This design was run with modified .lib files in place of the original ASAP7 PDK's. Gate delays, capacitances and power were changed (see the excerpt below), so these are not the results of the original ASAP7. The PDK's .lef, .gds and wire RC files are unchanged.

**config.mk**
```make
export PLATFORM = asap7
export DESIGN_NAME = sequence_generator
export DESIGN_NICKNAME = d
export VERILOG_FILES = /design/src/rtl/seq_pkg.sv /design/src/rtl/seq_pattern_rom.sv /design/src/rtl/sequence_generator.sv
export SDC_FILE = /design/constraint.sdc
export NUM_CORES = 1
export LEC_CHECK = 0
export BUFFER_PORTS_ARGS = -buffer_cell BUFx2_ASAP7_75t_R
export CAP_MARGIN = 20
export CORE_MARGIN = 1
export CORE_UTILIZATION = 40
export CORNER = TC
export CTS_CLUSTER_DIAMETER = 20
export DETAILED_ROUTE_END_ITERATION = 6
export SYNTH_ARGS = -nofsm -noshare
export SYNTH_HDL_FRONTEND = slang
export SYNTH_SLANG_ARGS = --single-unit
export TC_NLDM_LIB_FILES = /design/modified/asap7sc7p5t_AO_RVT_TT_nldm_211120.lib /design/modified/asap7sc7p5t_INVBUF_RVT_TT_nldm_220122.lib /design/modified/asap7sc7p5t_OA_RVT_TT_nldm_211120.lib /design/modified/asap7sc7p5t_SIMPLE_RVT_TT_nldm_211120.lib /design/modified/asap7sc7p5t_SEQ_RVT_TT_nldm_220123.lib
```
**constraint.sdc**
```tcl
# times in ps, capacitances in fF
create_clock -name clk -period 320 [get_ports clk]
set_input_delay 48 -clock clk [delete_from_list [all_inputs] [get_ports clk]]
set_output_delay 48 -clock clk [all_outputs]
set_load 2 [all_outputs]
```
**src/rtl/seq_pkg.sv**
```systemverilog
// Shared definitions for the sequence generator/detector pair: pattern table,
// pattern select type and generator states. GAP state exists only with SEQGEN_GAP_EN.
package seq_pkg;

  localparam int PAT_W = 5;

  typedef logic [1:0] seq_sel_t;

  // Vector bit 0 is the first bit on the line (table text is written bit0..bit4).
  localparam logic [PAT_W-1:0] SEQ_PAT [0:3] = '{
    5'b10001,
    5'b01110,
    5'b10101,
    5'b01111
  };

  typedef enum logic [1:0] {
    ST_IDLE = 2'd0,
    ST_SEND = 2'd1
`ifdef SEQGEN_GAP_EN
    ,
    ST_GAP  = 2'd2
`endif
  } gen_state_t;

endpackage

```
**src/rtl/seq_pattern_rom.sv**
```systemverilog
// Combinational pattern select -> 5-bit pattern lookup, shared with the detector.
module seq_pattern_rom
  import seq_pkg::*;
(
  input  logic [1:0]       sel,
  output logic [PAT_W-1:0] pattern
);

  always_comb begin
    pattern = SEQ_PAT[sel];
  end

endmodule

```
**src/rtl/sequence_generator.sv**
```systemverilog
// Serial pattern transmitter: sends a selected 5-bit pattern R times, LSB first.
// Optional idle gaps between repetitions when SEQGEN_GAP_EN is defined.
module sequence_generator
  import seq_pkg::*;
#(
  parameter int CNT_W = 16,
  parameter int GAP_W = 4
) (
  input  logic             clk,
  input  logic             reset,
  input  logic             start,
  input  logic [1:0]       lookfor_seq,
  input  logic [CNT_W-1:0] repeat_count,
`ifdef SEQGEN_GAP_EN
  input  logic [GAP_W-1:0] gap_len,
`endif
  output logic             serial_out,
  output logic             busy,
  output logic             done,
  output logic [CNT_W-1:0] sent_count
);

  gen_state_t       state;
  seq_sel_t         job_sel;
  seq_sel_t         rom_sel;
  logic [CNT_W-1:0] remaining;
  logic [2:0]       bit_idx;
  logic [2:0]       next_idx;
  logic [PAT_W-1:0] pattern;
`ifdef SEQGEN_GAP_EN
  logic [GAP_W-1:0] gap_cfg;
  logic [GAP_W-1:0] gap_cnt;
`endif

  // In IDLE the ROM looks at the live select so bit 0 can leave on the accepting edge.
  always_comb begin
    rom_sel  = (state == ST_IDLE) ? seq_sel_t'(lookfor_seq) : job_sel;
    next_idx = bit_idx + 3'd1;
  end

  seq_pattern_rom u_rom (
    .sel     (rom_sel),
    .pattern (pattern)
  );

  always_ff @(posedge clk) begin
    if (reset) begin
      state      <= ST_IDLE;
      serial_out <= 1'b0;
      busy       <= 1'b0;
      done       <= 1'b0;
      sent_count <= '0;
      job_sel    <= '0;
      remaining  <= '0;
      bit_idx    <= '0;
`ifdef SEQGEN_GAP_EN
      gap_cfg    <= '0;
      gap_cnt    <= '0;
`endif
    end else begin
      done <= 1'b0;
      case (state)
        ST_IDLE: begin
          // A start coinciding with the done cycle is dropped, not deferred.
          if (start && !done) begin
            if (repeat_count != '0) begin
              job_sel    <= seq_sel_t'(lookfor_seq);
              remaining  <= repeat_count;
              bit_idx    <= '0;
              busy       <= 1'b1;
              serial_out <= pattern[0];
              state      <= ST_SEND;
`ifdef SEQGEN_GAP_EN
              gap_cfg    <= gap_len;
`endif
            end else begin
              done <= 1'b1;
            end
          end
        end
        ST_SEND: begin
          if (bit_idx == 3'(PAT_W - 1)) begin
            sent_count <= sent_count + CNT_W'(1);
            remaining  <= remaining - CNT_W'(1);
            if (remaining == CNT_W'(1)) begin
              state      <= ST_IDLE;
              done       <= 1'b1;
              busy       <= 1'b0;
              serial_out <= 1'b0;
            end
`ifdef SEQGEN_GAP_EN
            else if (gap_cfg != '0) begin
              state      <= ST_GAP;
              serial_out <= 1'b0;
              gap_cnt    <= gap_cfg - GAP_W'(1);
            end
`endif
            else begin
              bit_idx    <= '0;
              serial_out <= pattern[0];
            end
          end else begin
            bit_idx    <= next_idx;
            serial_out <= pattern[next_idx];
          end
        end
`ifdef SEQGEN_GAP_EN
        ST_GAP: begin
          if (gap_cnt == '0) begin
            state      <= ST_SEND;
            bit_idx    <= '0;
            serial_out <= pattern[0];
          end else begin
            gap_cnt <= gap_cnt - GAP_W'(1);
          end
        end
`endif
        default: state <= ST_IDLE;
      endcase
    end
  end

endmodule

```
**asap7_excerpts/config.mk**
```make
# Excerpt of asap7/config.mk
# The design's config.mk overrides what is set with ?=.
export DONT_USE_CELLS          = *x1p*_ASAP7* *xp*_ASAP7*
export DONT_USE_CELLS          += SDF* ICG*
export PLACE_DENSITY ?= 0.60
export MIN_ROUTING_LAYER       ?= M2
export MIN_CLK_ROUTING_LAYER   ?= M4
export MAX_ROUTING_LAYER       ?= M7
```
**asap7_excerpts/tech.lef**
```lef
# Excerpt of asap7/lef/asap7_tech_1x_201209.lef
LAYER M1
  TYPE ROUTING ;
  DIRECTION VERTICAL ;
  PITCH 0.036 ;
  WIDTH 0.018 ;
END M1
LAYER M2
  TYPE ROUTING ;
  DIRECTION HORIZONTAL ;
  WIDTH 0.018 ;
  PITCH 0.045 0.036 ;
END M2
LAYER M3
  TYPE ROUTING ;
  DIRECTION VERTICAL ;
  PITCH 0.036 ;
  WIDTH 0.018 ;
END M3
LAYER M4
  TYPE ROUTING ;
  DIRECTION HORIZONTAL ;
  PITCH 0.048 ;
  WIDTH 0.024 ;
END M4
LAYER M5
  TYPE ROUTING ;
  DIRECTION VERTICAL ;
  PITCH 0.048 ;
  WIDTH 0.024 ;
END M5
LAYER M6
  TYPE ROUTING ;
  DIRECTION HORIZONTAL ;
  PITCH 0.064 ;
  WIDTH 0.032 ;
END M6
LAYER M7
  TYPE ROUTING ;
  DIRECTION VERTICAL ;
  PITCH 0.064 ;
  WIDTH 0.032 ;
  TYPE ROUTING ;
  DIRECTION VERTICAL ;
END M7
# Excerpt of asap7/lef/asap7sc7p5t_28_R_1x_220121a.lef
SITE asap7sc7p5t
  CLASS CORE ;
  SIZE 0.054 BY 0.270 ;
END asap7sc7p5t
```
**asap7_excerpts/setRC.tcl**
```tcl
# Excerpt of asap7/setRC.tcl
# Resistance in kohm and capacitance in fF, per um of wire. Final timing uses extracted values instead.
set_layer_rc -layer M2 -resistance 4.62311E-02 -capacitance 1.84542E-01
set_layer_rc -layer M3 -resistance 3.63251E-02 -capacitance 1.53955E-01
set_layer_rc -layer M4 -resistance 2.03083E-02 -capacitance 1.89434E-01
set_layer_rc -layer M5 -resistance 1.93005E-02 -capacitance 1.71593E-01
set_layer_rc -layer M6 -resistance 1.18619E-02 -capacitance 1.76146E-01
set_layer_rc -layer M7 -resistance 1.25311E-02 -capacitance 1.47030E-01
set_wire_rc -signal -resistance 3.23151E-02 -capacitance 1.73323E-01
set_wire_rc -clock -resistance 5.13971E-02 -capacitance 1.44549E-01
```
**asap7_excerpts/modified/cells.lib**
```liberty
/* modified .lib: these are not the original PDK's values */
/* An excerpt, not the whole library; the values are the modified ones that the flow read. It holds,
   for a selection of cell families, the type with the most instances after synthesis of run 1. Some
   cells of the worst setup path after synthesis of run 1 are included. Some of that path's arcs
   have their delay table, with only the index points near the path's slews and loads. Of an arc's
   conditions, only those that set its delay on the path are kept. The other tables are samples, cut
   to their first index points. Units and nominal conditions, the same in each file, are given once.
   Other cells, attributes and tables are omitted. */
/* /design/modified/asap7sc7p5t_AO_RVT_TT_nldm_211120.lib (modified) */
library (asap7sc7p5t_AO_RVT_TT_nldm_211120) {
  delay_model : table_lookup;
  capacitive_load_unit (1,ff);
  leakage_power_unit : "1pW";
  time_unit : "1ps";
  voltage_unit : "1V";
  nom_voltage : 0.7;
  lu_table_template (delay_template_7x7_x1) {
    variable_1 : input_net_transition;
    variable_2 : total_output_net_capacitance;
  }
  power_lut_template (power_template_7x7_x1) {
    variable_1 : input_transition_time;
    variable_2 : total_output_net_capacitance;
  }
  cell (AO21x1_ASAP7_75t_R) {
    area : 0.08748;
    leakage_power () {
      value : 146.813;
    }
    pin (Y) {
      direction : output;
      function : "(A1 * A2) + (B)";
      internal_power () {
        related_pin : "B";
        when : "(!A1 * !A2)";
        rise_power (power_template_7x7_x1) {
          index_1 ("5, 10");
          index_2 ("0.72, 1.44");
          values ( \
            "0.093997, 0.0977672", \
            "0.0901282, 0.0936854" \
          );
        }
      }
    }
    pin (A1) {
      direction : input;
      capacitance : 0.539344;
    }
    pin (A2) {
      direction : input;
      capacitance : 0.552919;
    }
    pin (B) {
      direction : input;
      capacitance : 0.553615;
    }
  }
  cell (AO32x1_ASAP7_75t_R) {
    area : 0.11664;
    pin (Y) {
      direction : output;
      function : "(A1 * A2 * A3) + (B1 * B2)";
      timing () {
        related_pin : "B1";
        timing_sense : positive_unate;
        timing_type : combinational;
        when : "(A1 * A2 * !A3 * B2)";
        cell_rise (delay_template_7x7_x1) {
          index_1 ("10, 20");
          index_2 ("0.72, 1.44");
          values ( \
            "27.3252, 31.7574", \
            "30.7919, 35.1859" \
          );
        }
      }
    }
    pin (A1) {
      direction : input;
      capacitance : 0.487327;
    }
    pin (A2) {
      direction : input;
      capacitance : 0.404366;
    }
    pin (A3) {
      direction : input;
      capacitance : 0.451367;
    }
    pin (B1) {
      direction : input;
      capacitance : 0.429759;
    }
    pin (B2) {
      direction : input;
      capacitance : 0.389099;
    }
  }
}
/* /design/modified/asap7sc7p5t_INVBUF_RVT_TT_nldm_220122.lib (modified) */
library (asap7sc7p5t_INVBUF_RVT_TT_nldm_211120) {
  lu_table_template (delay_template_7x7_x1) {
    variable_1 : input_net_transition;
    variable_2 : total_output_net_capacitance;
  }
  cell (BUFx2_ASAP7_75t_R) {
    area : 0.0729;
    leakage_power () {
      value : 128.24;
    }
    pin (Y) {
      direction : output;
      function : "A";
    }
    pin (A) {
      direction : input;
      capacitance : 0.528936;
    }
  }
  cell (BUFx3_ASAP7_75t_R) {
    area : 0.08748;
    pin (Y) {
      direction : output;
      function : "A";
      timing () {
        related_pin : "A";
        timing_sense : positive_unate;
        timing_type : combinational;
        cell_fall (delay_template_7x7_x1) {
          index_1 ("10, 20, 40, 80");
          index_2 ("2.88, 5.76, 11.52, 23.04");
          values ( \
            "20.7721, 24.5668, 31.3062, 44.1305", \
            "24.4788, 28.2525, 34.8209, 47.6334", \
            "30.8632, 34.7621, 41.5265, 54.2182", \
            "39.7007, 43.827, 50.8228, 63.6391" \
          );
        }
      }
    }
    pin (A) {
      direction : input;
      capacitance : 0.623294;
    }
  }
  cell (INVx1_ASAP7_75t_R) {
    area : 0.04374;
    leakage_power () {
      value : 43.485;
    }
    pin (Y) {
      direction : output;
      function : "!A";
      timing () {
        related_pin : "A";
        timing_sense : negative_unate;
        timing_type : combinational;
        cell_rise (delay_template_7x7_x1) {
          index_1 ("5, 10");
          index_2 ("0.72, 1.44");
          values ( \
            "8.08137, 11.5143", \
            "10.1783, 13.5906" \
          );
        }
      }
    }
    pin (A) {
      direction : input;
      capacitance : 0.805906;
    }
  }
}
/* /design/modified/asap7sc7p5t_OA_RVT_TT_nldm_211120.lib (modified) */
library (asap7sc7p5t_OA_RVT_TT_nldm_211120) {
  lu_table_template (delay_template_7x7_x1) {
    variable_1 : input_net_transition;
    variable_2 : total_output_net_capacitance;
  }
  cell (OAI21x1_ASAP7_75t_R) {
    area : 0.11664;
    leakage_power () {
      value : 102.262;
    }
    pin (Y) {
      direction : output;
      function : "(!A1 * !A2) + (!B)";
      timing () {
        related_pin : "A1";
        timing_sense : negative_unate;
        timing_type : combinational;
        cell_rise (delay_template_7x7_x1) {
          index_1 ("20, 40, 80");
          index_2 ("5.76, 11.52");
          values ( \
            "32.4304, 53.1156", \
            "38.7833, 59.2822", \
            "50.6273, 72.0145" \
          );
        }
      }
    }
    pin (A1) {
      direction : input;
      capacitance : 1.51286;
    }
    pin (A2) {
      direction : input;
      capacitance : 1.2954;
    }
    pin (B) {
      direction : input;
      capacitance : 1.70094;
    }
  }
}
/* /design/modified/asap7sc7p5t_SIMPLE_RVT_TT_nldm_211120.lib (modified) */
library (asap7sc7p5t_SIMPLE_RVT_TT_nldm_211120) {
  lu_table_template (delay_template_7x7_x1) {
    variable_1 : input_net_transition;
    variable_2 : total_output_net_capacitance;
  }
  power_lut_template (power_template_7x7_x1) {
    variable_1 : input_transition_time;
    variable_2 : total_output_net_capacitance;
  }
  cell (AND3x1_ASAP7_75t_R) {
    area : 0.08748;
    leakage_power () {
      value : 75.57;
    }
    pin (Y) {
      direction : output;
      function : "(A * B * C)";
      timing () {
        related_pin : "A";
        timing_sense : positive_unate;
        timing_type : combinational;
        cell_rise (delay_template_7x7_x1) {
          index_1 ("5, 10");
          index_2 ("0.72, 1.44");
          values ( \
            "28.9122, 33.905", \
            "30.6227, 35.6779" \
          );
        }
      }
      internal_power () {
        related_pin : "C";
        rise_power (power_template_7x7_x1) {
          index_1 ("5, 10, 20");
          index_2 ("0.72, 1.44, 2.88");
          values ( \
            "0.116341, 0.121416, 0.126871", \
            "0.112515, 0.117358, 0.122845", \
            "0.106875, 0.111269, 0.113995" \
          );
        }
      }
    }
    pin (A) {
      direction : input;
      capacitance : 0.819759;
    }
    pin (B) {
      direction : input;
      capacitance : 0.768691;
    }
    pin (C) {
      direction : input;
      capacitance : 0.767683;
    }
  }
  cell (NAND2x1_ASAP7_75t_R) {
    area : 0.08748;
    leakage_power () {
      value : 116.781;
    }
    pin (Y) {
      direction : output;
      function : "(!A) + (!B)";
      timing () {
        related_pin : "B";
        timing_sense : negative_unate;
        timing_type : combinational;
        cell_fall (delay_template_7x7_x1) {
          index_1 ("20, 40, 80");
          index_2 ("1.44, 2.88, 5.76");
          values ( \
            "12.8466, 17.3908, 25.4659", \
            "16.5612, 22.7038, 32.0996", \
            "20.9601, 29.42, 42.1901" \
          );
        }
      }
    }
    pin (A) {
      direction : input;
      capacitance : 1.03969;
    }
    pin (B) {
      direction : input;
      capacitance : 1.03985;
    }
  }
  cell (NOR2x1_ASAP7_75t_R) {
    area : 0.08748;
    leakage_power () {
      value : 79.6009;
    }
    pin (Y) {
      direction : output;
      function : "(!A * !B)";
      timing () {
        related_pin : "A";
        timing_sense : negative_unate;
        timing_type : combinational;
        cell_rise (delay_template_7x7_x1) {
          index_1 ("5, 10");
          index_2 ("0.72, 1.44");
          values ( \
            "8.45149, 11.0064", \
            "9.82071, 12.3957" \
          );
        }
      }
    }
    pin (A) {
      direction : input;
      capacitance : 1.13154;
    }
    pin (B) {
      direction : input;
      capacitance : 1.14941;
    }
  }
  cell (OR2x2_ASAP7_75t_R) {
    area : 0.08748;
    leakage_power () {
      value : 114.141;
    }
    pin (Y) {
      direction : output;
      function : "(A) + (B)";
    }
    pin (A) {
      direction : input;
      capacitance : 0.739807;
    }
    pin (B) {
      direction : input;
      capacitance : 0.760315;
    }
  }
  cell (OR5x1_ASAP7_75t_R) {
    area : 0.11664;
    pin (Y) {
      direction : output;
      function : "(A) + (B) + (C) + (D) + (E)";
      timing () {
        related_pin : "E";
        timing_sense : positive_unate;
        timing_type : combinational;
        cell_fall (delay_template_7x7_x1) {
          index_1 ("10, 20, 40");
          index_2 ("2.88, 5.76");
          values ( \
            "60.087, 72.304", \
            "62.0274, 74.2425", \
            "65.3584, 77.572" \
          );
        }
      }
    }
    pin (A) {
      direction : input;
      capacitance : 0.754325;
    }
    pin (B) {
      direction : input;
      capacitance : 0.685714;
    }
    pin (C) {
      direction : input;
      capacitance : 0.683289;
    }
    pin (D) {
      direction : input;
      capacitance : 0.684209;
    }
    pin (E) {
      direction : input;
      capacitance : 0.738678;
    }
  }
  cell (XNOR2x2_ASAP7_75t_R) {
    area : 0.16038;
    leakage_power () {
      value : 177.403;
    }
    pin (Y) {
      direction : output;
      function : "(A * B) + (!A * !B)";
      timing () {
        related_pin : "A";
        timing_sense : positive_unate;
        timing_type : combinational;
        when : "B";
        cell_rise (delay_template_7x7_x1) {
          index_1 ("5, 10, 20");
          index_2 ("1.44, 2.88");
          values ( \
            "33.0693, 38.6502", \
            "34.8129, 40.393", \
            "38.2078, 43.7695" \
          );
        }
      }
    }
    pin (A) {
      direction : input;
      capacitance : 1.04074;
    }
    pin (B) {
      direction : input;
      capacitance : 1.00617;
    }
  }
}
/* /design/modified/asap7sc7p5t_SEQ_RVT_TT_nldm_220123.lib (modified) */
library (asap7sc7p5t_SEQ_RVT_TT_nldm_220123) {
  lu_table_template (delay_template_7x7) {
    variable_1 : input_net_transition;
    variable_2 : total_output_net_capacitance;
  }
  power_lut_template (passive_power_template_7x1) {
    variable_1 : input_transition_time;
  }
  cell (DFFHQNx1_ASAP7_75t_R) {
    area : 0.2916;
    leakage_power () {
      value : 280.279;
    }
    pin (QN) {
      direction : output;
      function : "IQN";
      timing () {
        related_pin : "CLK";
        timing_sense : non_unate;
        timing_type : rising_edge;
        cell_rise (delay_template_7x7) {
          index_1 ("5, 10, 20");
          index_2 ("0.72, 1.44");
          values ( \
            "36.5708, 40.3716", \
            "37.9168, 41.722", \
            "40.4583, 44.2645" \
          );
        }
      }
    }
    pin (CLK) {
      direction : input;
      capacitance : 0.560188;
      internal_power () {
        when : "(!D * !QN)";
        fall_power (passive_power_template_7x1) {
          index_1 ("5, 10");
          values ( \
            "0.430378, 0.427804" \
          );
        }
      }
    }
    pin (D) {
      direction : input;
      capacitance : 0.65941;
    }
    ff (IQN,IQNN) {
      clocked_on : "CLK";
      next_state : "!D";
    }
  }
}
```
(results with the modified .lib)
Word-level counts from Yosys, hierarchy flattened
Cells that the tools add are included.
{"block": "word_totals", "reg_bits": 42, "in_bits": 21, "output_inout_bits": 19, "word_cells": 69}
{"block": "op_classes", "addsub": 3, "magnitude_cmp": 2, "n_eq_ne": 8, "muxes": 35, "bitwise": 1, "n_reduce_logical": 12}
{"operator": "16-bit two-way mux", "count": 3}
{"operator": "16-bit case mux with 2 select lines", "count": 1}
{"operator": "16-bit by 1-bit adder with 16-bit output, second input constant", "count": 1}
{"operator": "16-bit by 1-bit equality test with 1-bit output, second input constant", "count": 1}
{"operator": "16-bit nonzero test", "count": 1}
{"operator": "16-bit by 1-bit subtractor with 16-bit output, second input constant", "count": 1}
{"operator": "1-bit two-way mux", "count": 13}
{"operator": "3-bit two-way mux", "count": 4}
{"operator": "4-bit AND reduction", "count": 3}
{"operator": "5-bit binary-select mux with 2-bit select", "count": 1}
{"operator": "2-bit two-way mux", "count": 5}
{"operator": "5-bit two-way mux", "count": 2}
{"operator": "1-bit case mux with 2 select lines", "count": 3}
{"operator": "3-bit case mux with 2 select lines", "count": 1}
{"operator": "3-bit AND reduction", "count": 2}
{"operator": "5-bit AND reduction", "count": 1}
{"operator": "3-bit by 4-bit < comparator with 1-bit output, second input constant", "count": 1}
{"operator": "2-bit by 1-bit inequality test with 1-bit output, second input constant", "count": 2}
{"operator": "2-bit inequality test, second input constant", "count": 2}
{"operator": "2-bit case mux with 2 select lines", "count": 1}
{"operator": "3-bit by 1-bit adder with 3-bit output, second input constant", "count": 1}
{"operator": "1-bit binary-select mux with 3-bit select", "count": 1}
{"operator": "3-bit equality test, second input constant", "count": 1}
{"operator": "3-bit greater-or-equal comparator, second input constant", "count": 1}
{"operator": "other kinds (8)", "count": 8}

Longest topological paths before layout
Gate-level depths: netlist of run 1.
{"block": "logic_depth", "depth_word": 10, "depth_mapped": 8, "depth_no_buf": 6}

Hierarchy
Synthesis of run 1 repeated with hierarchy kept, for this count alone.
{"block": "hier_totals", "cells_unflattened": 294, "hier_area_um2": 36.173}
{"module": "sequence_generator", "instances": 1, "cells_each": 289, "area_per_inst_um2": 35.648, "seq_area_each_um2": 11.664}
{"module": "seq_pattern_rom", "instances": 1, "cells_each": 5, "area_per_inst_um2": 0.525, "seq_area_each_um2": 0.000}

Worst setup path before layout of run 1
Ideal clock, no wire load.
{"block": "synth_timing", "path_kind": "input to register", "start": "input port repeat_count[3]", "end": "register remaining[4]", "setup_time_ps": 12.3, "t_arrival_ps": 315.9, "t_required_ps": 307.7, "setup_slack_ps": -8.2, "cell_stages": 8, "path_buffers": 2, "cell_sequence": "OR4x1 OR5x1 OAI21x1 NAND2x1 BUFx3 OAI21x1 AO32x1 BUFx2"}
{"block": "synth_between", "elab_chain_len": 3}
{"item": "start, declared", "line_no": "sequence_generator.sv:13", "text": "input logic [CNT_W-1:0] repeat_count,"}
{"item": "16-bit nonzero test", "line_no": "sequence_generator.sv:66", "text": "if (repeat_count != '0) begin"}
{"item": "2-bit by 1-bit inequality test with 1-bit output (no line)"}
{"item": "4-bit AND reduction (no line)"}
{"item": "end signal, assigned", "line_no": "sequence_generator.sv:68", "text": "remaining <= repeat_count;"}
{"item": "end signal, assigned", "line_no": "sequence_generator.sv:84", "text": "remaining <= remaining - CNT_W'(1);"}
{"item": "end, declared", "line_no": "sequence_generator.sv:26", "text": "logic [CNT_W-1:0] remaining;"}
No other way between the ends.
A chain may end at the register's enable or synchronous reset.

Cells and area after synthesis of run 1, for the excerpt's cell types
{"cell": "DFFHQNx1", "count": 40, "total_area_um2": 11.664}
{"cell": "INVx1", "count": 32, "total_area_um2": 1.400}
{"cell": "AND3x1", "count": 23, "total_area_um2": 2.012}
{"cell": "AO21x1", "count": 23, "total_area_um2": 2.012}
{"cell": "NAND2x1", "count": 20, "total_area_um2": 1.750}
{"cell": "BUFx2", "count": 18, "total_area_um2": 1.312}
{"cell": "OAI21x1", "count": 13, "total_area_um2": 1.516}
{"cell": "NOR2x1", "count": 12, "total_area_um2": 1.050}
{"cell": "AO32x1", "count": 8, "total_area_um2": 0.933}
{"cell": "OR2x2", "count": 8, "total_area_um2": 0.700}
{"cell": "XNOR2x2", "count": 4, "total_area_um2": 0.642}
{"cell": "OR5x1", "count": 4, "total_area_um2": 0.467}
{"cell": "BUFx3", "count": 4, "total_area_um2": 0.350}
{"cell": "types not in the excerpt (20)", "count": 76, "total_area_um2": 8.602}
{"cell": "all cells", "count": 285, "total_area_um2": 34.409}

Worst setup path after synthesis of run 1, arc by arc
Ideal clock, no wire load.
{"block": "synth_launch", "path_kind": "input to register", "input_arrival_ps": 48.0}
{"cell": "OR4x1", "pins": "D to Y", "edge_in_out": "fall to fall", "input_transition_ps": 0.0, "fanout": 1, "output_load_fF": 0.74, "arc_delay_ps": 36.8, "out_arrival_ps": 84.8}
{"cell": "OR5x1", "pins": "E to Y", "edge_in_out": "fall to fall", "input_transition_ps": 14.6, "fanout": 3, "output_load_fF": 3.84, "arc_delay_ps": 65.1, "out_arrival_ps": 149.9}
{"cell": "OAI21x1", "pins": "A1 to Y", "edge_in_out": "fall to rise", "input_transition_ps": 38.9, "fanout": 10, "output_load_fF": 7.68, "arc_delay_ps": 45.3, "out_arrival_ps": 195.2}
{"cell": "NAND2x1", "pins": "B to Y", "edge_in_out": "rise to fall", "input_transition_ps": 69.8, "fanout": 3, "output_load_fF": 2.85, "arc_delay_ps": 27.6, "out_arrival_ps": 222.7}
{"cell": "BUFx3", "pins": "A to Y", "edge_in_out": "fall to fall", "input_transition_ps": 33.3, "fanout": 10, "output_load_fF": 9.58, "arc_delay_ps": 37.0, "out_arrival_ps": 259.8}
{"cell": "OAI21x1", "pins": "B to Y", "edge_in_out": "fall to rise", "input_transition_ps": 26.4, "fanout": 1, "output_load_fF": 0.43, "arc_delay_ps": 9.4, "out_arrival_ps": 269.2}
{"cell": "AO32x1", "pins": "B1 to Y", "edge_in_out": "rise to rise", "input_transition_ps": 15.7, "fanout": 1, "output_load_fF": 0.53, "arc_delay_ps": 28.1, "out_arrival_ps": 297.3}
{"cell": "BUFx2", "pins": "A to Y", "edge_in_out": "rise to rise", "input_transition_ps": 13.8, "fanout": 1, "output_load_fF": 0.66, "arc_delay_ps": 18.6, "out_arrival_ps": 315.9}
{"block": "synth_capture", "t_arrival_ps": 315.9, "t_required_ps": 307.7, "setup_slack_ps": -8.2}

(results with the modified .lib)
==> results of run 1 <==
-- cells by family after synthesis --
logic type | after synthesis | share of synthesized area, %
AOI/OAI and AO/OA | 74 | 24.1
xor gates and xnor gates | 7 | 3.35
buffers and inverters | 59 | 10.6
DFF | 40 | 33.9
and+or+nand+nor | 105 | 28.1
-- area by class of cell --
cell class / instances / area share (%)
Multi-Input combinational cell: 186 / 47.6
Sequential cell: 40 / 28.8
Timing Repair Buffer: 68 / 13.6
Tap cell: 68 / 4.90
Inverter: 33 / 3.67
Clock buffer: 5 / 0.901
Clock inverter: 3 / 0.504
-- cells in the final DEF (no fill, tap or decap), types with 3 or more instances in the layout --
cell type   n
BUFx2      44
DFFHQNx1   40
INVx1      32
BUFx3      27
AND3x1     23
AO21x1     23
NAND2x1    20
AND2x2     14
OAI21x1    13
NOR2x1     12
AOI21x1    10
OR2x2       8
OR3x1       8
AO32x1      8
OR4x1       7
OA211x2     7
OA21x2      6
OR5x1       4
AND4x1      4
XNOR2x2     4
AOI221x1    3
-- power breakdown --
part | switching, µW | internal (µW)
Sequential | 6.60 | 117
Clock | 58.9 | 18.0
Combinational | 48.6 | 41.5
Total | 114 | 176
-- critical path: stages (launching register included) --
cell and delay (ps):
DFFHQNx1 51, BUFx6f 33, INVx4 38, AND2x2 46, OR2x2 27, AO221x2 43, AOI211x1 19, OA21x2 25
-- state kept, by name (all words and copies together), names as in the netlist --
signal / flops
done: 1
bit_idx: 3
serial_out: 1
job_sel: 2
sent_count: 16
busy: 1
remaining: 16
-- worst max-delay path by stage --
stage / to / cells past startpoint / slack (ps) / startpoint
after floorplan: sent_count[15] / 7 / 0.7 / bit_idx[0]
after global placement: sent_count[15] / 6 / 16 / sent_count[1]
after detailed placement: sent_count[15] / 6 / 16 / sent_count[1]
after CTS: sent_count[15] / 6 / 9 / sent_count[1]
after global routing: sent_count[15] / 6 / 2 / sent_count[1]
final: serial_out / 7 / 8 / busy
-- routing by layer --
layer / up-vias / global-route usage [%]
M1: 1077 / -
M2: 1372 / 13.8
M3: 105 / 13.7
M4: 23 / 2.42
M5: 0 / 1.68
M6: 0 / 0
M7: - / 0
-- metrics by stage --
stage | setup WS (ps) | utilization, %
global placement | 15.8 | 47.1
floorplan | 0.737 | -
finish | 8.15 | 47.7
CTS | 8.95 | 47.7
global route | 1.59 | 47.7
detailed placement | 15.9 | 47.1
==> summary.txt, run 1 <==
Worst setup path
  • Maximum fanout along the worst path: 36
  • Depth of the worst register-to-register path: 7
  • Reg-to-reg critical path startpoint: busy
  • Worst Setup Start Kind: flop
  • Reg-to-reg critical path endpoint: serial_out
  • Data arrival, critical path: 365 ps
  • Crit path kind: flop to flop
  • Crit end category: flop
  • R2r setup slk: 8 ps
  • Required @ worst endpoint: 373 ps

Global route
  • Number of global-route vias before repair: 2,464
  • Maximum number of pins on one net before global-route repair: 37
  • Overall fraction of global-route tracks in use: 6.52%
  • Sum of overflow across all layers after global routing: 0
  • Wire length of the first global-routing pass: 1070 µm

Finish
  • Register area: 11.7 µm²
  • Nets: 355
  • Final Non-Filler Cells: 403
  • Number of diodes: 0
  • Area Overhead vs Synth: 17.6%
  • Final Instance Area: 40.5 µm²
  • Area of the multi-input gates: 19.3 µm²
  • Filler Cells Inserted: 458
  • Fraction of final layout cells with drive strength greater than 1: 35.8%

Status
  • Outcome: completed

STA
  • Max transition margin: 71.1%
  • Pin slew with the least headroom to its limit: 92.3 ps
  • Min Hold Slack: 21.3 ps
  • Final hold vios: 0
  • Max-slew violation count: 0
  • Total Neg Setup Slack: 0 ps
  • Tcrit/Tclk final: 97.5%
  • Highest Clock Rate: 3.21 GHz
  • Count of final setup violators: 0
  • Fin Clk Skew: 6.76 ps
  • RSZ-0062 raised after global routing: no
  • Post-layout min period: 312 ps

Synthesis
  • Fraction of registers with async set/reset: 0%
  • Post-synthesis average cell area: 0.121 µm²
  • Post-Synthesis Net Count: 306
  • Cell area after synthesis: 34.4 µm²
  • Number of warnings issued by yosys: 1
  • Share of synthesized area occupied by flip-flops and latches: 33.9%
  • Cell type with the largest total area after synthesis: DFFHQNx1
  • Synth top cells by count: DFFHQNx1, INVx1, AND3x1, AO21x1, NAND2x1
  • Most frequently used flop master after synthesis: DFFHQNx1
  • Cells taking the most area after synthesis: DFFHQNx1, AND3x1, AO21x1
  • Synth Instances: 285
  • Synth cell types: 33
  • Portion of synthesized cell area occupied by the leading cell type: 33.9%
  • Leading cell type by number of instances after synthesis: DFFHQNx1
  • Number of storage elements in the synthesis netlist: 40

Die
  • Initial cell density of the core: 40.6%
  • Count of boundary I/O pins: 40
  • Floorplan die area: 127 µm²
  • Horizontal die dimension: 11.3 µm
  • Site row count: 34
  • Overall die height: 11.3 µm
  • Core Region: 84.8 µm²

Routing
  • Routed vias: 2,577
  • Wire per inst: 1.60 µm
  • Via-per-instance ratio: 6.39
  • M2 Routed Length: 250 µm
  • Drc violations: 0
  • Detailed-routed wire length on M4: 49 µm
  • M3 Routed Length: 327 µm
  • Iteration count of the initial detailed-routing pass: 2
  • Total wirelength of the detailed-routed design: 646 µm
  • 1st-iter DRT viols: 73
  • Number of nets with antenna violations after detailed routing: 0
  • Top Metal Used: M5

CTS
  • TritonCTS clock tree: done
  • TritonCTS sink count: 40
  • Total CTS buffers: 5
  • Insertion delay of the later-clocked pin in the worst-skew pair: 58 ps
  • H-tree levels: 2
  • Clock transition at the register clock pins on the worst setup and hold paths after CTS: 45 ps
  • Post-cts gate resize count: 0
  • Hold bufs inserted after CTS: 0
  • Setup fix buffers added after clock tree synthesis: 0
  • Maximum root-to-sink buffer count: 2
  • Cell at the root of the clock tree: BUFx2

Place
  • Cell count after placement: 395
  • Half-perimeter wire length after detailed placement: 497 µm
  • Number of buffers inserted by port buffering: 39
  • Area after detailed placement: 39.9 µm²
  • Global placer's final weighted congestion: 0.524

Min path
  • Worst hold start: lookfor_seq[0]
  • End point of the worst hold path: job_sel[0]
  • Worst hold-check path type: input pin to flop
  • Worst Hold Depth: 2

Power and ir drop
  • Power Total: 290 µW
  • Ratio of total power to cell area: 7180 nW/µm²
  • Max IR drop VDD: 1.89 mV
  • Total leakage power: 0.0358 µW

Flow run
  • Count of max-cap constraint violations: 0
(Power assumes the default switching activity.)
==> inputs of run 2 (changes only) <==
--- a/config.mk
+++ b/config.mk
@@ -8,10 +8,11 @@
 export BUFFER_PORTS_ARGS = -buffer_cell BUFx2_ASAP7_75t_R
 export CAP_MARGIN = 20
 export CORE_MARGIN = 1
-export CORE_UTILIZATION = 40
+export CORE_UTILIZATION = 62
 export CORNER = TC
 export CTS_CLUSTER_DIAMETER = 20
 export DETAILED_ROUTE_END_ITERATION = 6
+export PLACE_DENSITY = 0.87
 export SYNTH_ARGS = -nofsm -noshare
 export SYNTH_HDL_FRONTEND = slang
 export SYNTH_SLANG_ARGS = --single-unit
==> constraint.sdc (replaced) <==
# times in ps, capacitances in fF
create_clock -name clk -period 360 [get_ports clk]
set_input_delay 54 -clock clk [delete_from_list [all_inputs] [get_ports clk]]
set_output_delay 54 -clock clk [all_outputs]
set_load 2 [all_outputs]
(results with the modified .lib)
==> run 2 against run 1 <==
Sequential power down 9.7%. Register-to-register slack better by 11 ps. Critical path depth is 1 lower. Final area decreased by 4.8%. Final cell count decreased by 7.7%. Sequential share of layout area increased by 1.4 points. Power is 8.8% lower. Clock power grew 3.6%. Sequential cell count stayed put. Worst setup slack improved by 11 ps. Utilization is 24 points higher. Non-clock buffer count is 17 lower. Critical endpoint is now sent_count[15].
==> summary.txt, run 2 (same netlist as run 1, synthesis figures left out) <==
STA
  • Fin Clk Skew: 5.86 ps
  • Highest Clock Rate: 2.93 GHz
  • Pin slew with the least headroom to its limit: 105 ps
  • Least setup slack across all paths after layout: 18.7 ps
  • Total Neg Setup Slack: 0 ps
  • Post-layout min period: 341 ps
  • Count of final setup violators: 0
  • Final hold vios: 0
  • RSZ-0062 raised after global routing: no
  • Max-slew violation count: 0
  • Max transition margin: 67.2%
  • Tcrit/Tclk final: 94.8%

Worst setup path
  • Data arrival, critical path: 398 ps
  • Crit end category: flop
  • Worst path max stage delay: 69 ps
  • Crit path kind: flop to flop
  • Maximum fanout along the worst path: 5
  • Reg-to-reg critical path startpoint: sent_count[1]
  • Depth of the worst register-to-register path: 6
  • Required @ worst endpoint: 417 ps
  • Reg-to-reg critical path endpoint: sent_count[15]
  • Worst Setup Start Kind: flop
  • Cell-by-cell listing of the critical path: OR2x2 > OR5x1 > OR4x1 > OR4x1 > XNOR2x1 > AND2x2
  • Worst Setup EP: sent_count[15]
  • Most frequent cell on the critical path: OR4x1
  • Max stage delay cell, worst path: OR5x1
  • Critical path launch point: sent_count[1]
  • R2r setup slk: 19 ps

Finish
  • Commonest cells after routing, fill and taps aside: BUFx2, DFFHQNx1, INVx1, AND3x1, AO21x1
  • Most common library cell in the layout ignoring fill and taps: BUFx2
  • Largest registers ranked by flip-flop count: remaining: 16 flops, sent_count: 16 flops, bit_idx: 3 flops
  • Filler Cells Inserted: 284
  • Number of diodes: 0
  • Area Overhead vs Synth: 12.0%
  • Final Non-Filler Cells: 372
  • Fraction of final layout cells with drive strength greater than 1: 32.1%
  • Core utilization of the finished layout: 71.5%
  • Nets: 338

Die
  • Count of boundary I/O pins: 40
  • Overall die height: 9.45 µm
  • Horizontal die dimension: 9.45 µm
  • Initial cell density of the core: 63.8%
  • Core Region: 53.9 µm²
  • Floorplan die area: 89.3 µm²
  • Site row count: 27

Global route
  • Sum of overflow across all layers after global routing: 0
  • Number of global-route vias before repair: 2,412
  • GR Util M3: 17.6%
  • Maximum number of pins on one net before global-route repair: 37
  • Overall fraction of global-route tracks in use: 8.79%
  • M4 usage: 3.05%
  • Busiest metal layer after global routing: M2
  • M2 Resource Use GR: 19.1%
  • Wire length of the first global-routing pass: 1020 µm

Power and ir drop
  • Share of total power in the clock network: 30.0%
  • Power Total: 265 µW
  • Combinational share of power: 27.8%
  • Net switching power of the design: 99.3 µW
  • Ratio of total power to cell area: 6870 nW/µm²
  • Share of total power consumed by net switching: 37.5%
  • Share of total power in sequential cells: 42.1%
  • Pint: 166 µW
  • Max IR drop VDD: 2.10 mV
  • Total leakage power: 0.0333 µW

CTS
  • TritonCTS clock tree: done
  • Setup fix buffers added after clock tree synthesis: 0
  • Hold bufs inserted after CTS: 0
  • Maximum root-to-sink buffer count: 2
  • Clock transition at the register clock pins on the worst setup and hold paths after CTS: 44 ps
  • Total CTS buffers: 5
  • Post-cts gate resize count: 0
  • H-tree levels: 2
  • Insertion delay of the later-clocked pin in the worst-skew pair: 58 ps
  • Cell at the root of the clock tree: BUFx2
  • TritonCTS sink count: 40

Routing
  • 1st-iter DRT viols: 67
  • Total wirelength of the detailed-routed design: 618 µm
  • Number of nets with antenna violations after detailed routing: 0
  • Routed vias: 2,635
  • Drc violations: 0
  • Wire per inst: 1.66 µm
  • Via-per-instance ratio: 7.08
  • Iteration count of the initial detailed-routing pass: 4

Place
  • Post-Place Setup Slack: 21.2 ps
  • Cell count after placement: 364
  • Half-perimeter wire length after detailed placement: 460 µm
  • Number of buffers inserted by port buffering: 39
  • Global placer's final weighted congestion: 0.536

Min path
  • Worst hold-check path type: input pin to flop

Flow run
  • Count of max-cap constraint violations: 0

Status
  • Outcome: completed
[run 2: cell types whose count changed in the layout (fill, tap and decap cells not counted), sizes merged]
| cell | before | now |
|---|---|---|
| INV | 36 | 34 |
| BUF | 73 | 58 |
[run 2: critical path: cells and delay by family (launching register included)]
| kind | cells | cell delay [ps] |
|---|---|---|
| flops | 1 | 57 |
| xor+xnor | 1 | 37 |
| simple gates | 5 | 246 |
[run 2: per-layer routing]
| metal | vias up | wire (µm) | share of wire [%] |
|---|---|---|---|
| M5 | 0 | 26 | 4.2 |
| M6 | 0 | 0 | 0 |
| M4 | 38 | 63 | 10 |
| M2 | 1385 | 220 | 36 |
| M7 | - | 0 | 0 |
| M3 | 168 | 307 | 50 |
| M1 | 1044 | - | - |
[run 2: area by class of cell]
cell class                      instances  area, µm²  area share, %
Multi-Input combinational cell        186       19.1           49.5
Sequential cell                        40       11.7           30.3
Timing Repair Buffer                   51       4.01           10.4
Tap cell                               54       1.57           4.08
Inverter                               33       1.47           3.82
Clock buffer                            7      0.656           1.70
Clock inverter                          1     0.0729          0.189
[run 2: worst min-delay path by stage]
stage	cells after the start	from	endpoint	slack [ps]
2_1_floorplan	1	remaining[15]	remaining[15]	47
3_3_place_gp	1	remaining[15]	remaining[15]	49
3_5_place_dp	1	remaining[15]	remaining[15]	51
4_1_cts	2	lookfor_seq[0]	job_sel[0]	25
5_1_grt	2	lookfor_seq[1]	job_sel[1]	22
6_report	2	lookfor_seq[1]	job_sel[1]	25
[run 2: stage by stage]
step	cell area, µm²	hold WS [ps]
5_1_grt	38.5	22.1
3_5_place_dp	37.8	51.0
6_report	38.5	25.1
2_1_floorplan	34.4	47.1
4_1_cts	38.5	25.5
3_3_place_gp	37.8	49.3
[run 2: power groups by stage]
stage	Clock, µW	Sequential (µW)	Combinational, µW
floorplan	0	114	64.0
global placement	0	116	72.5
detailed placement	0	116	72.9
CTS	79.3	112	73.2
global route	83.8	112	76.2
finish	79.6	112	73.6
==> inputs of run 3 (changes only) <==
--- a/config.mk
+++ b/config.mk
@@ -8,11 +8,11 @@
 export BUFFER_PORTS_ARGS = -buffer_cell BUFx2_ASAP7_75t_R
 export CAP_MARGIN = 20
 export CORE_MARGIN = 1
-export CORE_UTILIZATION = 62
+export CORE_UTILIZATION = 60
 export CORNER = TC
 export CTS_CLUSTER_DIAMETER = 20
 export DETAILED_ROUTE_END_ITERATION = 6
-export PLACE_DENSITY = 0.87
+export PLACE_DENSITY = 0.85
 export SYNTH_ARGS = -nofsm -noshare
 export SYNTH_HDL_FRONTEND = slang
 export SYNTH_SLANG_ARGS = --single-unit
(results with the modified .lib)
==> run 3 against run 2 <==
Clock power fell by 3.1%. Critical path type unchanged. Global-route usage rose by 0.27 points. Critical endpoint unchanged. First-iteration DRC count rose by 28%. Register-to-register slack barely moved. Combinational power rose by 1%. Via count fell by 2.7%. Non-clock buffer count did not move.
==> summary.txt, run 3 (same netlist as run 1, synthesis figures left out) <==
Worst setup path
  • Max stage delay cell, worst path: OR5x1
  • Reg-to-reg critical path endpoint: sent_count[15]
  • Cell-by-cell listing of the critical path: OR2x2 > OR5x1 > OR4x1 > OR4x1 > XNOR2x1 > AND2x2
  • Worst path max stage delay: 68 ps
  • Most frequent cell on the critical path: OR4x1
  • Data arrival, critical path: 400 ps
  • Buffer and inverter count on the worst path: 0
  • Required @ worst endpoint: 419 ps
  • Crit end category: flop
  • Gate family responsible for the most delay along the worst path: simple AND/OR/NAND/NOR gates
  • Reg-to-reg critical path startpoint: sent_count[1]
  • Worst Setup Start Kind: flop
  • Maximum fanout along the worst path: 5
  • R2r setup slk: 19 ps
  • Depth of the worst register-to-register path: 6
  • Crit path kind: flop to flop

Power and ir drop
  • Max IR drop VDD: 2.19 mV
  • Power Total: 263 µW
  • Total leakage power: 0.0331 µW
  • Ratio of total power to cell area: 6830 nW/µm²

Finish
  • Number of diodes: 0
  • Largest registers ranked by flip-flop count: remaining: 16 flops, sent_count: 16 flops, bit_idx: 3 flops
  • Nets: 338
  • Most common library cell in the layout ignoring fill and taps: BUFx2
  • Final Non-Filler Cells: 372
  • Fraction of final layout cells with drive strength greater than 1: 32.1%
  • Area Overhead vs Synth: 11.9%
  • Commonest cells after routing, fill and taps aside: BUFx2, DFFHQNx1, INVx1, AND3x1, AO21x1

CTS
  • Total CTS buffers: 5
  • Post-cts gate resize count: 0
  • Setup fix buffers added after clock tree synthesis: 0
  • Insertion delay of the later-clocked pin in the worst-skew pair: 59 ps
  • Clock transition at the register clock pins on the worst setup and hold paths after CTS: 49 ps
  • TritonCTS clock tree: done
  • Cell at the root of the clock tree: BUFx2
  • Hold bufs inserted after CTS: 0
  • Maximum root-to-sink buffer count: 2
  • TritonCTS sink count: 40
  • H-tree levels: 2

Routing
  • Wire per inst: 1.72 µm
  • Total wirelength of the detailed-routed design: 639 µm
  • Drc violations: 0
  • Number of nets with antenna violations after detailed routing: 0
  • 1st-iter DRT viols: 86
  • Routed vias: 2,563
  • Via-per-instance ratio: 6.89
  • Iteration count of the initial detailed-routing pass: 4

STA
  • Highest Clock Rate: 2.93 GHz
  • Total Neg Setup Slack: 0 ps
  • Count of final setup violators: 0
  • Tcrit/Tclk final: 94.7%
  • Post-layout min period: 341 ps
  • Final hold vios: 0
  • Max transition margin: 70.5%
  • Fin Clk Skew: 6.78 ps
  • Max-slew violation count: 0
  • Pin slew with the least headroom to its limit: 94.3 ps
  • RSZ-0062 raised after global routing: no

Die
  • Site row count: 27
  • Horizontal die dimension: 9.57 µm
  • Initial cell density of the core: 62.9%
  • Count of boundary I/O pins: 40
  • Core Region: 54.7 µm²
  • Overall die height: 9.57 µm
  • Floorplan die area: 91.6 µm²

Min path
  • Worst hold start: lookfor_seq[0]
  • Worst Hold Depth: 2
  • Worst hold-check path type: input pin to flop
  • End point of the worst hold path: job_sel[0]

Place
  • Cell count after placement: 364
  • Half-perimeter wire length after detailed placement: 481 µm
  • Number of buffers inserted by port buffering: 39
  • Global placer's final weighted congestion: 0.523

Flow run
  • Count of max-cap constraint violations: 0

Global route
  • Maximum number of pins on one net before global-route repair: 37
  • Wire length of the first global-routing pass: 1060 µm
  • Number of global-route vias before repair: 2,414
  • Sum of overflow across all layers after global routing: 0
  • Overall fraction of global-route tracks in use: 9.05%

Status
  • Outcome: completed
run 3: cell count changes in the layout (fill, tap and decap cells not counted), sizes merged:
cell  change
BUF       -1
INV       +1
run 3: through the flow:
step                      utilization [%]  setup slack (ps)  area [µm²]  hold slack, ps
after floorplan                         -              25.8        34.4            47.1
after global placement               69.1              31.6        37.8            49.1
after detailed placement             69.1              24.7        37.8            50.2
after CTS                            70.4              19.1        38.5            24.8
after global routing                 70.4              10.5        38.5            21.6
final                                70.4              19.2        38.5            24.4
run 3: worst max-delay path by stage:
stage / from / end / cells past startpoint
after floorplan: repeat_count[3] / remaining[4] / 8
after detailed placement: sent_count[1] / sent_count[15] / 6
final: sent_count[1] / sent_count[15] / 6
after global routing: sent_count[1] / sent_count[15] / 6
after global placement: sent_count[1] / sent_count[15] / 6
after CTS: sent_count[1] / sent_count[15] / 6
run 3: where the power goes:
part           switching [µW]  internal (µW)
Sequential               7.28            104
Clock                    54.2           22.8
Combinational            41.3           33.4
run 3: layer usage:
metal | wire length [µm] | global-route usage [%] | share of wire, % | vias up
M1 | - | - | - | 1043
M2 | 237 | 20.6 | 37 | 1351
M3 | 316 | 17.6 | 49 | 140
M4 | 60 | 3.17 | 9.4 | 29
M5 | 24 | 2.74 | 3.8 | 0
M6 | 0 | 0 | 0 | 0
M7 | 0 | 0 | 0 | -
run 3: cell type report:
cell class                 count  area (µm²)
clock buffer                   6       0.510
sequential                    40        11.7
timing repair buffer          51        4.01
fill                         305        16.2
multi-input combinational    186        19.1
tap                           54        1.57
clock inverter                 2       0.175
inverter                      33        1.47
